--- src/rtl/prim_blank_slice_pkg.sv ---
// Types and helpers for prim_blank_slice.
// - state_e: arming FSM states, pairwise Hamming distance >= 2 so that a
//   single flipped state bit never lands on another legal state.
// - cnt_width(): width of the arming counter for a given ArmCycles.
package prim_blank_slice_pkg;

  typedef enum logic [3:0] {
    Blanked = 4'b0011,
    Arming  = 4'b0101,
    Open    = 4'b1001,
    Error   = 4'b1110
  } state_e;

  // The counter must be able to hold ArmCycles-1.
  function automatic int cnt_width(input int arm_cycles);
    return $clog2(arm_cycles + 1);
  endfunction

endpackage

--- src/rtl/prim_mubi_pkg.sv ---
// Multi-bit boolean encodings shared across the primitive library.
// Only the 4-bit flavour is needed by the blanking slice.
package prim_mubi_pkg;

  typedef enum logic [3:0] {
    MuBi4True  = 4'h6,
    MuBi4False = 4'h9
  } mubi4_t;

endpackage

--- src/rtl/prim_and2.sv ---
// Hardened AND2 gating primitive: out_o = in0_i & in1_i, bitwise.
// Ports:
//   in0_i  [Width]  first operand (data)
//   in1_i  [Width]  second operand (gate)
//   out_o  [Width]  gated result
module prim_and2 #(
  parameter int Width = 1
) (
  input  logic [Width-1:0] in0_i,
  input  logic [Width-1:0] in1_i,
  output logic [Width-1:0] out_o
);

  genvar gi;
  generate
    for (gi = 0; gi < Width; gi++) begin : g_bit
      assign out_o[gi] = in0_i[gi] & in1_i[gi];
    end
  endgenerate

endmodule

--- src/rtl/prim_blank_slice_fsm.sv ---
// Arming / fault FSM for prim_blank_slice.
// Ports:
//   clk_i, rst_ni  clock, asynchronous active-low reset
//   en_q           registered multi-bit enable
//   state_o        current FSM state
//   open_o         data may be released (Open and enable still True)
//   err_o          sticky: an invalid enable encoding was observed
module prim_blank_slice_fsm
  import prim_mubi_pkg::*;
  import prim_blank_slice_pkg::*;
#(
  parameter int ArmCycles = 4
) (
  input  logic   clk_i,
  input  logic   rst_ni,
  input  mubi4_t en_q,
  output state_e state_o,
  output logic   open_o,
  output logic   err_o
);

  localparam int CntW = cnt_width(ArmCycles);
  localparam logic [CntW-1:0] CntLast = CntW'(ArmCycles - 1);
  localparam logic [CntW-1:0] CntOne  = CntW'(1);

  state_e          state_q, state_d;
  logic [CntW-1:0] cnt_q, cnt_d;
  logic            err_q;
  logic            en_true, en_false, en_valid;

  assign en_true  = (en_q == MuBi4True);
  assign en_false = (en_q == MuBi4False);
  assign en_valid = en_true | en_false;

  always_comb begin
    state_d = state_q;
    cnt_d   = '0;  // counter only holds a non-zero value while Arming
    case (state_q)
      Blanked: if (en_true) state_d = Arming;
      Arming: begin
        if (en_false) begin
          state_d = Blanked;
        end else if (cnt_q == CntLast) begin
          state_d = Open;
        end else begin
          cnt_d = cnt_q + CntOne;
        end
      end
      Open:    if (en_false) state_d = Blanked;
      Error:   state_d = Error;
      default: state_d = Error;  // corrupted state register
    endcase
    // An invalid encoding overrides every other transition.
    if (!en_valid) begin
      state_d = Error;
      cnt_d   = '0;
    end
  end

  always_ff @(posedge clk_i or negedge rst_ni) begin
    if (!rst_ni) begin
      state_q <= Blanked;
      cnt_q   <= '0;
      err_q   <= 1'b0;
    end else begin
      state_q <= state_d;
      cnt_q   <= cnt_d;
      err_q   <= err_q | (state_d == Error);
    end
  end

  assign state_o = state_q;
  // The en_q term lets a False/invalid enable blank one cycle before the
  // FSM itself leaves Open.
  assign open_o  = (state_q == Open) && en_true;
  assign err_o   = err_q;

endmodule

--- src/rtl/prim_blank_slice.sv ---
// Single-entry valid/ready register slice whose output is forced to zero
// unless a multi-bit enable has been held True for ArmCycles cycles.
// Ports:
//   clk_i, rst_ni       clock, asynchronous active-low reset
//   en_i                multi-bit enable (MuBi4)
//   valid_i/ready_o/data_i   upstream handshake
//   valid_o/ready_i/data_o   downstream handshake, data_o zero when blanked
//   blanked_o           high whenever data is not released
//   err_o               sticky invalid-enable fault
module prim_blank_slice
  import prim_mubi_pkg::*;
  import prim_blank_slice_pkg::*;
#(
  parameter int Width     = 32,
  parameter int ArmCycles = 4
) (
  input  logic             clk_i,
  input  logic             rst_ni,
  input  mubi4_t           en_i,
  input  logic             valid_i,
  output logic             ready_o,
  input  logic [Width-1:0] data_i,
  output logic             valid_o,
  input  logic             ready_i,
  output logic [Width-1:0] data_o,
  output logic             blanked_o,
  output logic             err_o
);

  mubi4_t           en_q;
  state_e           state;
  logic             open;
  logic             in_error;
  logic             valid_q;
  logic [Width-1:0] data_q;
  logic             accept;

  always_ff @(posedge clk_i or negedge rst_ni) begin
    if (!rst_ni) begin
      en_q <= MuBi4False;
    end else begin
      en_q <= en_i;
    end
  end

  prim_blank_slice_fsm #(
    .ArmCycles (ArmCycles)
  ) u_fsm (
    .clk_i   (clk_i),
    .rst_ni  (rst_ni),
    .en_q    (en_q),
    .state_o (state),
    .open_o  (open),
    .err_o   (err_o)
  );

  assign in_error = (state == Error);

  // While blanked the entry is held rather than drained; only an empty slot
  // may accept. Once open, a departing entry frees the slot the same cycle.
  always_comb begin
    ready_o = 1'b0;
    if (!in_error) begin
      ready_o = open ? (!valid_q || ready_i) : !valid_q;
    end
  end

  assign accept  = valid_i && ready_o;
  assign valid_o = open && valid_q;

  always_ff @(posedge clk_i or negedge rst_ni) begin
    if (!rst_ni) begin
      valid_q <= 1'b0;
      data_q  <= '0;
    end else if (in_error) begin
      valid_q <= 1'b0;
      data_q  <= '0;
    end else if (accept) begin
      valid_q <= 1'b1;
      data_q  <= data_i;
    end else if (valid_o && ready_i) begin
      valid_q <= 1'b0;
    end
  end

  prim_and2 #(
    .Width (Width)
  ) u_and2 (
    .in0_i (data_q),
    .in1_i ({Width{open}}),
    .out_o (data_o)
  );

  assign blanked_o = !open;

endmodule

--- config.mk ---
export PLATFORM = asap7
export DESIGN_NAME = prim_blank_slice
export DESIGN_NICKNAME = d
export VERILOG_FILES = /design/src/rtl/prim_blank_slice_pkg.sv /design/src/rtl/prim_mubi_pkg.sv /design/src/rtl/prim_and2.sv /design/src/rtl/prim_blank_slice_fsm.sv /design/src/rtl/prim_blank_slice.sv
export SDC_FILE = /design/constraint.sdc
export NUM_CORES = 1
export LEC_CHECK = 0
export ABC_CLOCK_PERIOD_IN_PS = 420
export BUFFER_PORTS_ARGS = -buffer_cell BUFx2_ASAP7_75t_R
export CAP_MARGIN = 20
export CORE_ASPECT_RATIO = 2
export CORE_MARGIN = 1
export CORE_UTILIZATION = 30
export CORNER = TC
export DETAILED_ROUTE_END_ITERATION = 12
export GPL_ROUTABILITY_DRIVEN = 0
export PLACE_DENSITY = 0.51
export SYNTH_ARGS = -nofsm -noshare
export SYNTH_HDL_FRONTEND = slang
export SYNTH_SLANG_ARGS = --single-unit
--- constraint.sdc ---
# times in ps, capacitances in fF
create_clock -name clk_i -period 420 [get_ports clk_i]
set_input_delay 84 -clock clk_i [delete_from_list [all_inputs] [get_ports clk_i]]
set_output_delay 84 -clock clk_i [all_outputs]
set_load 0.5 [all_outputs]
==> results, run 1 <==
- The flow ran to the end, and the final reports show no timing, DRC or antenna violations.
- The arrival time at the worst endpoint is 313 ps.
- By instance count, the leading cell after synthesis is DFFASRHQNx1_ASAP7_75t_R.
- The number of global-route vias before repair is 2439.
- Traced cell by cell, the critical path runs through INVx1 > AND4x1 > NAND2x1 > BUFx6f > NOR2x1 > BUFx2.
- The worst setup path is captured at a primary output.
- After legalization and detailed placement, the total HPWL measured 533.4 um.
- The slew at the pin closest to its max-slew limit is 212.2 ps.
- The highest attainable clock frequency is 2516 MHz.
- The horizontal extent of the die is 9.540 um.
- In this run, distinct cell masters in the synthesized netlist total 29.
- The clock period minus worst slack is 397.5 ps.
- The type of origin of the critical path is a flop.
- The average cell area after synthesis is 0.1587 um2.
- Ranked by total cell area, the synthesized netlist is headed by DFFASRHQNx1_ASAP7_75t_R (50%), NOR3x1_ASAP7_75t_R (11%), NOR2x1_ASAP7_75t_R (8.5%).
- In this run the cell area measured after placement is 43.51 um2.
- The average routed wire per standard cell is 1.624 um.
- Setup repair after global routing left no endpoint under its margin.
- The count of nets left with antenna violations once routing finished came out at 0.
- After clock tree synthesis, the clock-pin slew on the worst setup and hold paths is 24 ps.
- The most used flip-flop cell after synthesis is DFFASRHQNx1_ASAP7_75t_R.
- By count the netlist is led by DFFASRHQNx1_ASAP7_75t_R (45), NOR2x1_ASAP7_75t_R (33), AO21x1_ASAP7_75t_R (24).
- The cell area after technology mapping is 34.12 um2.
- The setup TNS after final layout is 0 ps.
- The largest individual stage delay along the critical path comes from the cell DFFASRHQNx1_ASAP7_75t_R.
- The number of warnings issued by yosys is 1.
- Once layout is complete, the cells apart from fillers number 441.
- Gates resized during post-CTS repair numbered 0.
- The clock drives 45 sinks.
- For this run, the total global-route usage over all layers was measured as 0.05631.
- Of the cells placed in the final design, the portion with a size suffix greater than 1 is 0.3021.
- The number of H-tree levels is 2.
- The die outline area is 162.9 um2.
- The growth of design area from synthesis to finish is 29.74%.
- TritonCTS built the clock tree.
- The count of pins over their slew limit came to 0.
- The number of hold buffers added after CTS was 0.
- The cell area after layout is 44.26 um2.
- Including well taps, the total number of placed cells is 434.
- Along the worst path, the maximum fanout reaches 34.
- The number of clock buffers inserted by TritonCTS is 5.
- The region available for standard cell placement spans 111.5 um2.
- Dividing total power by cell area gives a power density of 3607 mW/mm2.
- Once the clock tree was built, the setup fixing pass inserted 0 buffers.
- In this run the static leakage power is 28.64 nW.
- The first routing iteration left 59 violations.
- The critical path is of the flop to primary output type.
- The total DRC errors in the routed layout is 0.
- In this run the count of I/O pins placed on the die edge is 76.
- The share of the clock period used by the worst path is 0.9464.
- For this block, the routed nets add up to 716 um of wire.
- The tool flagged a number of max-cap violations equal to 0.
- The number of cell instances on the worst register-to-register path is 6.
- STA puts the critical path data required time at 336 ps.
- The area share of the largest cell type after synthesis is 0.5000.
- Entering global routing, the biggest net connects 46 pins.
- The sequential area share after synthesis is 0.5000.
- The number of nets in the layout is 371.
- Setup violations remaining at the end of the flow were counted as 0.
- The cell taking the most area after synthesis is DFFASRHQNx1_ASAP7_75t_R.
- Detailed routing placed a total of 49 um of wire on M4.
- Counting every instance in the synthesized netlist gives 215.
- Measured against its own limit, the worst slew margin works out to 0.3368.
- The fraction of synthesis flops using an asynchronous set or reset pin is 1.000.
- The number of diodes added for antenna fixing is 0.
- The count of cells along the worst hold path is 1.
- The clock passes through at most 2 buffers.
- The cell family contributing the most delay on the critical path is buffers and inverters.
- The tree is rooted in a BUFx4_ASAP7_75t_R.
- In the final routing, the length of wire on M2 measures 230 um.
- The wire length of the first global-routing pass is 1.122 mm.
- The first detailed-routing pass took 3 iterations.
- The M3 routed wirelength is 383 um.
- The delay of the slowest cell on the worst path is 79 ps.
- The number of gates on the worst path with buffers counted is 6.
- The die is 17.08 um tall.
- The total buffers and inverters traversed by the critical path is 3.
- The ratio of routed vias to standard cells is 5.401.
- The highest ir drop seen on vdd is 1.578 mV.
- The starting density of the core is 0.3061.
- Across all layers, the routed design uses 2382 vias.
- The sum of overflow across all layers after global routing is 0.
- The quantity of I/O buffers inserted on ports is 75.
- The number of hold violations in the final report is 0.
- The worst setup skew after layout is 3.616 ps.
- Synthesis inferred 45 register bits.
- The path type of the worst min-delay path is input port to flop.
- The site row count is 55.
- Clock latency on the worst-skew pair, taken at its later pin, is 57 ps.
==> registers in the layout, summed over array words and instances, names as in the netlist <==
| signal | count |
|---|---|
| data_q | 32 |
| en_q | 4 |
| u_fsm.state_o | 4 |
| u_fsm.cnt_q | 3 |
| u_fsm.err_o | 1 |
| valid_q | 1 |
==> per-layer routing <==
metal  global-route usage  share of wire
M7                      0              0
M6                      0              0
M5                0.03043          0.074
M4                0.01844          0.068
M3                 0.1228           0.53
M2                 0.1024           0.32
==> cell usage in the layout, fill, tap and decap left out <==
cell | synthesis | layout
BUFx2_ASAP7_75t_R | 7 | 76
DFFASRHQNx1_ASAP7_75t_R | 45 | 45
TIEHIx1_ASAP7_75t_R | 1 | 45
NOR2x1_ASAP7_75t_R | 33 | 33
AO21x1_ASAP7_75t_R | 24 | 24
NOR3x1_ASAP7_75t_R | 23 | 23
INVx1_ASAP7_75t_R | 22 | 22
OR3x1_ASAP7_75t_R | 12 | 12
OAI21x1_ASAP7_75t_R | 10 | 10
AND4x1_ASAP7_75t_R | 5 | 5
BUFx4_ASAP7_75t_R | 1 | 5
NAND2x1_ASAP7_75t_R | 4 | 4
AND2x2_ASAP7_75t_R | 4 | 4
OA211x2_ASAP7_75t_R | 3 | 3
BUFx3_ASAP7_75t_R | 1 | 3
XOR2x2_ASAP7_75t_R | 2 | 2
AOI21x1_ASAP7_75t_R | 2 | 2
OR4x1_ASAP7_75t_R | 2 | 2
AND3x1_ASAP7_75t_R | 2 | 2
OA21x2_ASAP7_75t_R | 1 | 1
AND5x1_ASAP7_75t_R | 1 | 1
OR2x2_ASAP7_75t_R | 1 | 1
AO31x2_ASAP7_75t_R | 1 | 1
OA31x2_ASAP7_75t_R | 1 | 1
AO32x2_ASAP7_75t_R | 0 | 1
NAND3x1_ASAP7_75t_R | 1 | 1
BUFx8_ASAP7_75t_R | 0 | 1
BUFx6f_ASAP7_75t_R | 2 | 1
==> per-stage QoR <==
step | utilization | worst slack [ps] | hold slack, ps | power [mW]
3_3_place_gp | 0.3903 | 88.00 | 55.94 | 0.09165
3_5_place_dp | 0.3903 | 85.08 | 56.23 | 0.09173
6_report | 0.3971 | 22.52 | 25.15 | 0.1597
5_1_grt | 0.3971 | 13.50 | 21.43 | 0.1664
2_1_floorplan | - | 116.2 | 53.71 | 0.08221
4_1_cts | 0.3971 | 24.61 | 23.78 | 0.1623
==> worst reg2reg max path, delay by kind of cell, from the launching register on <==
family / cells / stage delay (ps)
AO/OA/AOI/OAI: 2 / 101
AND/OR/NAND/NOR: 2 / 97
buffers and inverters: 2 / 76
flip-flops: 1 / 63
==> layout make-up <==
type	instances	area, um2
inverter	22	0.9623
tie	45	1.968
clock buffer	7	0.7582
multi-input combinational	133	14.43
sequential	45	17.06
fill	613	67.20
tap	110	3.208
timing repair buffer	79	5.876
==> logic make-up after synthesis <==
kind of cell | after synthesis | share of synthesized area
AO/OA/AOI/OAI | 43 | 0.1325
buffers and inverters | 36 | 0.07607
XOR/XNOR | 2 | 0.009402
AND/OR/NAND/NOR | 88 | 0.2808
flip-flops | 45 | 0.5000
other | 1 | 0.001282
==> final timing paths <==
check	startpoint	end	slack [ps]
min	en_i[2]	en_q[2]$_DFF_PN0_	25
min in group asynchronous	rst_ni	data_q[7]$_DFFE_PN0P_	62
max	u_fsm.state_o[3]$_DFF_PN0_	data_o[31]	23
min reg2reg	u_fsm.err_o$_DFF_PN0_	u_fsm.err_o$_DFF_PN0_	56
max in group asynchronous	rst_ni	en_q[3]$_DFF_PN1_	264
max reg2reg	en_q[1]$_DFF_PN0_	data_q[16]$_DFFE_PN0P_	79
==> power by group <==
part / total [mW] / internal (mW) / switching (mW) / leakage [nW]
registers: 0.0748 / 0.0744 / 0.000407 / 6.73
logic: 0.0144 / 0.00559 / 0.00876 / 21.0
clock network: 0.0705 / 0.0319 / 0.0386 / 0.904
Note: power is estimated with default switching activity, not from simulation.
==> run 2, diff against run 1 <==
- CTS_BUF_LIST: unset -> BUFx8_ASAP7_75t_R
==> run 2 against run 1 <==
Sequential cell count stayed put. Sequential power is 0.7% higher. First-iteration DRC count is 6.8% lower. Sequential share of layout area is 0.29 points lower. Power is 12% higher. Clock power is 27% higher. Utilization is 0.30 points higher. Non-clock buffer count stayed put. Combinational power hardly changed. Fmax is 4.0% higher. Count of clock-buffer cells in the layout is 1 lower. Worst setup slack better by 15 ps. Largest power group is now the clock network.
==> results, run 2 (synthesized netlist as in run 1, its figures left out) <==
- The worst endpoint required time was 336 ps (about the same).
- The number of clock buffers inserted by TritonCTS is 5 (unchanged).
- The count of pins over their slew limit is 0 (unchanged).
- The final setup slack of the worst path is 37.76 ps (+15.24 ps).
- The delay of the slowest cell on the worst path is 65 ps (-15 ps).
- The post-cts repair resize count is 0 (unchanged).
- The critical path goes through INVx1 > AND4x1 > NAND2x1 > BUFx6f > NOR2x1 > BUFx2.
- The total DRC errors in the routed layout came to 0 (unchanged).
- The slew at the pin closest to its max-slew limit is 213.6 ps (+1.431 ps).
- The die outline area is 162.9 um2 (unchanged).
- The highest ir drop seen on vdd is 1.979 mV (+25%).
- The number of hold violations in the final report is 0 (unchanged).
- The via count is 2392 (+0.42%).
- The number of diodes added for antenna fixing is 0 (unchanged).
- The sum of net half-perimeters after detailed placement is 533.4 um (unchanged).
- The horizontal extent of the die is 9.540 um (unchanged).
- The setup TNS after final layout came to 0 ps (unchanged).
- The remaining antenna violation count after routing is 0 (unchanged).
- The number of nets in the layout is 371 (unchanged).
- The total routing resource utilization after global routing was 0.05639 (+0.00008603).
- The tightest slew margin relative to the limit was 0.3323 (-0.004472).
- The area of the core region came to 111.5 um2 (unchanged).
- The sum of overflow across all layers after global routing is 0 (unchanged).
- The library cell contributing the largest single delay on the critical path is AND4x1_ASAP7_75t_R.
- The pre-CTS setup slack was 85.08 ps (unchanged).
- The iteration-0 DRC count of the detailed router is 55 (-6.8%).
- The first-pass iteration count of the detailed router came to 3 (unchanged).
- Setup repair after global routing left no endpoint under its margin.
- The site row count is 55 (unchanged).
- The starting density of the core is 0.3061 (unchanged).
- The later-pin clock latency in the skew report is 48 ps (-9 ps).
- The type of origin of the critical path is a flop.
- The wire length on M4 is 51 um (+4.1%).
- The number of H-tree levels is 2 (unchanged).
- The library cells used most frequently in the layout, excluding fill and tap cells, are BUFx2_ASAP7_75t_R (75), DFFASRHQNx1_ASAP7_75t_R (45), TIEHIx1_ASAP7_75t_R (45), NOR2x1_ASAP7_75t_R (33), AO21x1_ASAP7_75t_R (24).
- The number of inserted filler cells in the final layout came to 606 (-1.1%).
- The count of cells along the worst hold path is 1 (unchanged).
- The share of the clock period used by the worst path is 0.9101 (-0.03630).
- The arrival time at the worst endpoint is 298 ps (-15 ps).
- The M3 routed wirelength came to 381 um (-0.52%).
- The highest attainable clock frequency is 2616 MHz (+4.0%).
- The clock net sink count is 45 (unchanged).
- The number of cell instances on the worst register-to-register path is 6 (unchanged).
- The number of buffers added for setup after CTS is 0 (unchanged).
- The quantity of I/O buffers inserted on ports came to 75 (unchanged).
- The power per cell area is 4018 mW/mm2 (+11%).
- The y dimension of the die came to 17.08 um (unchanged).
- The final setup violation count is 0 (unchanged).
- The path type of the worst min-delay path is input port to flop.
- The largest fanout on the critical path was 34 (unchanged).
- The number of hold buffers added after cts was 0 (unchanged).
- The worst-case clock buffer depth is 2 (unchanged).
- The clock period minus worst slack is 382.2 ps (-15.24 ps).
- The register ranked first by flip-flop count is data_q.
- The flip-flop count of the largest register, all copies and words added is 32 (unchanged).
- From synthesis to final layout, the design area changed by 30.73%.
- The number of global-route vias before repair is 2427 (-0.49%).
- The critical setup path kind is flop to primary output.
- The maximum number of pins on one net before global-route repair is 46 (unchanged).
- The max-cap check violation count is 0 (unchanged).
- The multi-input gate area in the final layout is 14.43 um2 (unchanged).
- The worst hold slack across all endpoints is 35.72 ps (+10.57 ps).
- The leading cell type in the layout, fill and taps excluded is BUFx2_ASAP7_75t_R.
- The wire length of the first global-routing pass is 1.121 mm (about the same).
- The run finished with clean final reports.
- The area occupied by registers is 17.06 um2 (unchanged).
- The kind of end point of the critical path is a primary output.
- The total wire length is 715 um (-0.14%).
- The clock slew seen by the registers of the worst setup and hold paths is 17 ps (-7 ps).
- The average routed wire per standard cell was 1.621 um (-0.14%).
- The wire length on M2 is 228 um (-0.87%).
- In this run the clock root is driven by a BUFx8_ASAP7_75t_R.
- The static power due to leakage is 29.20 nW (+1.9%).
- TritonCTS built the clock tree.
- The fraction of layout instances using a drive strength above 1 was 0.2991 (-0.003021).
- The top-level port count is 76 (unchanged).
- The ratio of routed vias to standard cells came to 5.424 (+0.42%).
- The worst setup skew after layout is 2.338 ps (-1.278 ps).
==> run 2: stage by stage <==
step	instance area [um2]	power, mW	instances	util
floorplan	36.04	0.08221	259	-
global placement	43.51	0.09165	434	0.3903
detailed placement	43.51	0.09173	434	0.3903
CTS	44.60	0.1819	441	0.4001
global route	44.60	0.1861	441	0.4001
finish	44.60	0.1792	441	0.4001
==> run 2: worst max-delay path: cells and delay by family, from the launching register on <==
family | cells | cell delay, ps
flip-flops | 1 | 61
AND/OR/NAND/NOR | 3 | 104
buffers and inverters | 3 | 76
==> run 2: per-layer routing <==
metal  GRT usage  vias to the layer above  part of all wire
M5       0.03120                        0             0.074
M2        0.1029                     1321              0.32
M7             0                        -                 0
M6             0                        0                 0
M4       0.01844                       52             0.071
M1             -                      898                 -
M3        0.1222                      121              0.53
==> run 2: layout make-up <==
cell class	count	area share
Clock buffer	6	0.02354
Clock inverter	1	0.0009807
Inverter	22	0.02158
Multi-Input combinational cell	133	0.3236
Sequential cell	45	0.3825
Tap cell	110	0.07192
Tie cell	45	0.04413
Timing Repair Buffer	79	0.1317
==> run 2: where the power goes <==
group / internal (mW) / total (mW) / switching, mW
Clock: 0.0490 / 0.0895 / 0.0405
Combinational: 0.00559 / 0.0144 / 0.00878
Sequential: 0.0749 / 0.0753 / 0.000406
Total: 0.130 / 0.179 / 0.0497
==> run 2: path summary, 6_finish.rpt <==
path | startpoint | to | slack (ps)
max in group asynchronous | rst_ni | en_q[3]$_DFF_PN1_ | 254
min in group asynchronous | rst_ni | data_q[7]$_DFFE_PN0P_ | 71
worst min register to register | u_fsm.err_o$_DFF_PN0_ | u_fsm.err_o$_DFF_PN0_ | 56
worst max register to register | en_q[1]$_DFF_PN0_ | data_q[16]$_DFFE_PN0P_ | 80
worst max-delay path | en_q[1]$_DFF_PN0_ | data_o[31] | 38
worst min-delay path | en_i[1] | en_q[1]$_DFF_PN0_ | 36
==> run 3, diff against run 2 <==
- RECOVER_POWER: unset -> 50
==> run 3 against run 2 <==
Power barely moved. Fmax down 1.4%. Register-to-register slack got worse by 25 ps. Via count shrank 0.13%.
==> results, run 3 (synthesized netlist as in run 1, its figures left out) <==
- The run finished with clean final reports.
- The total wire length is 714 um (-0.14%).
- The slew at the pin closest to its max-slew limit came to 213.5 ps (-0.1800 ps).
- The y dimension of the die came to 17.08 um (unchanged).
- The count of pins over their slew limit is 0 (unchanged).
- The total power draw came to 0.1791 mW (about the same).
- The quantity of I/O buffers inserted on ports is 75 (unchanged).
- The first-pass iteration count of the detailed router is 3 (unchanged).
- The worst setup path is launched from a flop.
- The growth of design area from synthesis to finish is 30.68% (about the same).
- The sum of net half-perimeters after detailed placement was 533.4 um (unchanged).
- The worst-case clock buffer depth is 2 (unchanged).
- The worst endpoint required time is 336 ps (about the same).
- The area of the core region is 111.5 um2 (unchanged).
- The number of buffers added for setup after CTS is 0 (unchanged).
- The static power due to leakage is 29.15 nW (-0.17%).
- The relative contribution of sequential cells to total power was 0.420 (about the same).
- The number of global-route vias before repair is 2427 (unchanged).
- The remaining antenna violation count after routing is 0 (unchanged).
- The total DRC errors in the routed layout came to 0 (unchanged).
- The power per cell area is 4018 mW/mm2 (about the same).
- The tightest slew margin relative to the limit came to 0.3329 (+0.0005620).
- The largest fanout on the critical path was 34 (unchanged).
- The placed instance area is 43.51 um2 (unchanged).
- The final setup slack of the worst path was 32.49 ps (-5.275 ps).
- The iteration-0 DRC count of the detailed router is 57 (+3.6%).
- The top-level port count is 76 (unchanged).
- The number of clock buffers inserted by TritonCTS came to 5 (unchanged).
- The wire length of the first global-routing pass is 1.121 mm (unchanged).
- The number of hold buffers added after cts came to 0 (unchanged).
- The sum of overflow across all layers after global routing is 0 (unchanged).
- The reported net switching power is 0.04959 mW (-0.18%).
- The final setup violation count came to 0 (unchanged).
- The number of nets in the layout is 371 (unchanged).
- The worst setup skew after layout is 2.305 ps (-0.03385 ps).
- In this run the clock root is driven by a BUFx8_ASAP7_75t_R.
- The combinational power share came to 0.080 (about the same).
- The number of inserted filler cells in the final layout came to 607 (+0.17%).
- The clock slew seen by the registers of the worst setup and hold paths is 16 ps (about the same).
- The clock period minus worst slack was 387.5 ps (+5.275 ps).
- The via count is 2389 (-0.13%).
- The post-cts repair resize count is 0 (unchanged).
- The clock tree from TritonCTS is done.
- The leading cell type in the layout, fill and taps excluded is BUFx2_ASAP7_75t_R.
- The total internal power came to 0.1295 mW (about the same).
- The critical path goes through INVx1 > AND4x1 > NAND2x1 > BUFx6f > NOR2x1 > BUFx2.
- The delay of the slowest cell on the worst path came to 78 ps (+13 ps).
- The fraction of power spent switching nets was 0.2769 (-0.0003548).
- The horizontal extent of the die is 9.540 um (unchanged).
- The average routed wire per standard cell is 1.619 um (-0.14%).
- The library cells used most frequently in the layout, excluding fill and tap cells, are BUFx2_ASAP7_75t_R (75), DFFASRHQNx1_ASAP7_75t_R (45), TIEHIx1_ASAP7_75t_R (45), NOR2x1_ASAP7_75t_R (33), AO21x1_ASAP7_75t_R (24).
- The number of hold violations in the final report is 0 (unchanged).
- The highest attainable clock frequency is 2581 MHz (-1.4%).
- The site row count is 55 (unchanged).
- The later-pin clock latency in the skew report was 48 ps (about the same).
- The worst hold path belongs to the class input port to flop.
- The multi-input gate area in the final layout is 14.42 um2 (-0.10%).
- The worst hold slack across all endpoints came to 35.80 ps (+0.08290 ps).
- The setup slack of the most critical reg-to-reg path is 55 ps (-25 ps).
- The maximum number of pins on one net before global-route repair is 46 (unchanged).
- The setup TNS after final layout came to 0 ps (unchanged).
- The final cell count without fillers is 441 (unchanged).
- The highest ir drop seen on vdd is 1.978 mV (about the same).
- By startpoint and endpoint, the worst setup path is classified as flop to primary output.
- The starting density of the core is 0.3061 (unchanged).
- The post-route core utilization is 0.4000 (about the same).
- The register ranked first by flip-flop count is data_q.
- The kind of end point of the critical path is a primary output.
- The total routing resource utilization after global routing came to 0.05639 (unchanged).
- The max-cap check violation count is 0 (unchanged).
- The number of diodes added for antenna fixing came to 0 (unchanged).
- The fraction of layout instances using a drive strength above 1 came to 0.2961 (-0.003021).
- The cell area after layout is 44.59 um2 (about the same).
- The flip-flop count of the largest register, all copies and words added is 32 (unchanged).
- The number of cells after detailed placement is 434 (unchanged).
- Setup repair after global routing left no endpoint under its margin.
- The clock net sink count is 45 (unchanged).
- The slowest stage of the critical path is the DFFASRHQNx1_ASAP7_75t_R cell.
- The proportion of power drawn by the clock network was 0.499 (about the same).
- The number of H-tree levels is 2 (unchanged).
- The ratio of routed vias to standard cells is 5.417 (-0.13%).
- The arrival time at the worst endpoint came to 304 ps (+5 ps).
- The pre-CTS setup slack is 85.08 ps (unchanged).
- The die outline area came to 162.9 um2 (unchanged).
- The share of the clock period used by the worst path came to 0.9226 (+0.01256).
- The area occupied by registers came to 17.06 um2 (unchanged).
[run 3: final cells by class]
class                           instances  area share
Tie cell                               45     0.04415
Clock buffer                            6     0.02354
Tap cell                              110     0.07194
Sequential cell                        45      0.3826
Timing Repair Buffer                   79      0.1318
Clock inverter                          1   0.0009810
Inverter                               22     0.02158
Multi-Input combinational cell        133      0.3234
[run 3: metal layers]
metal	GRT usage	vias up	wire [um]	share of wire
M4	0.01844	52	53	0.074
M1	-	898	-	-
M7	0	-	0	0
M5	0.03120	0	53	0.074
M3	0.1222	125	381	0.53
M2	0.1029	1314	226	0.32
M6	0	0	0	0
[run 3: path summary, 6_finish.rpt]
path,from,end,depth (start not counted)
worst max-delay path,u_fsm.state_o[3]$_DFF_PN0_,data_o[31],6
worst min-delay path,en_i[1],en_q[1]$_DFF_PN0_,1
worst max register to register,en_q[2]$_DFF_PN0_,data_q[16]$_DFFE_PN0P_,6
worst min register to register,u_fsm.err_o$_DFF_PN0_,u_fsm.err_o$_DFF_PN0_,1
max in group asynchronous,rst_ni,en_q[3]$_DFF_PN1_,1
min in group asynchronous,rst_ni,data_q[7]$_DFFE_PN0P_,1
[run 3: power groups by stage]
| stage | logic (mW) | registers, mW | clock network (mW) |
|---|---|---|---|
| final | 0.0144 | 0.0753 | 0.0895 |
| after global routing | 0.0155 | 0.0752 | 0.0953 |
| after CTS | 0.0145 | 0.0753 | 0.0921 |
| after detailed placement | 0.0145 | 0.0773 | 0 |
| after global placement | 0.0144 | 0.0772 | 0 |
| after floorplan | 0.00502 | 0.0772 | 0 |
[run 3: worst max-delay path, delay by kind of cell (launching register included)]
family | cells | cell delay [ps]
buffers and inverters | 3 | 82
AND/OR/NAND/NOR | 3 | 80
flip-flops | 1 | 78
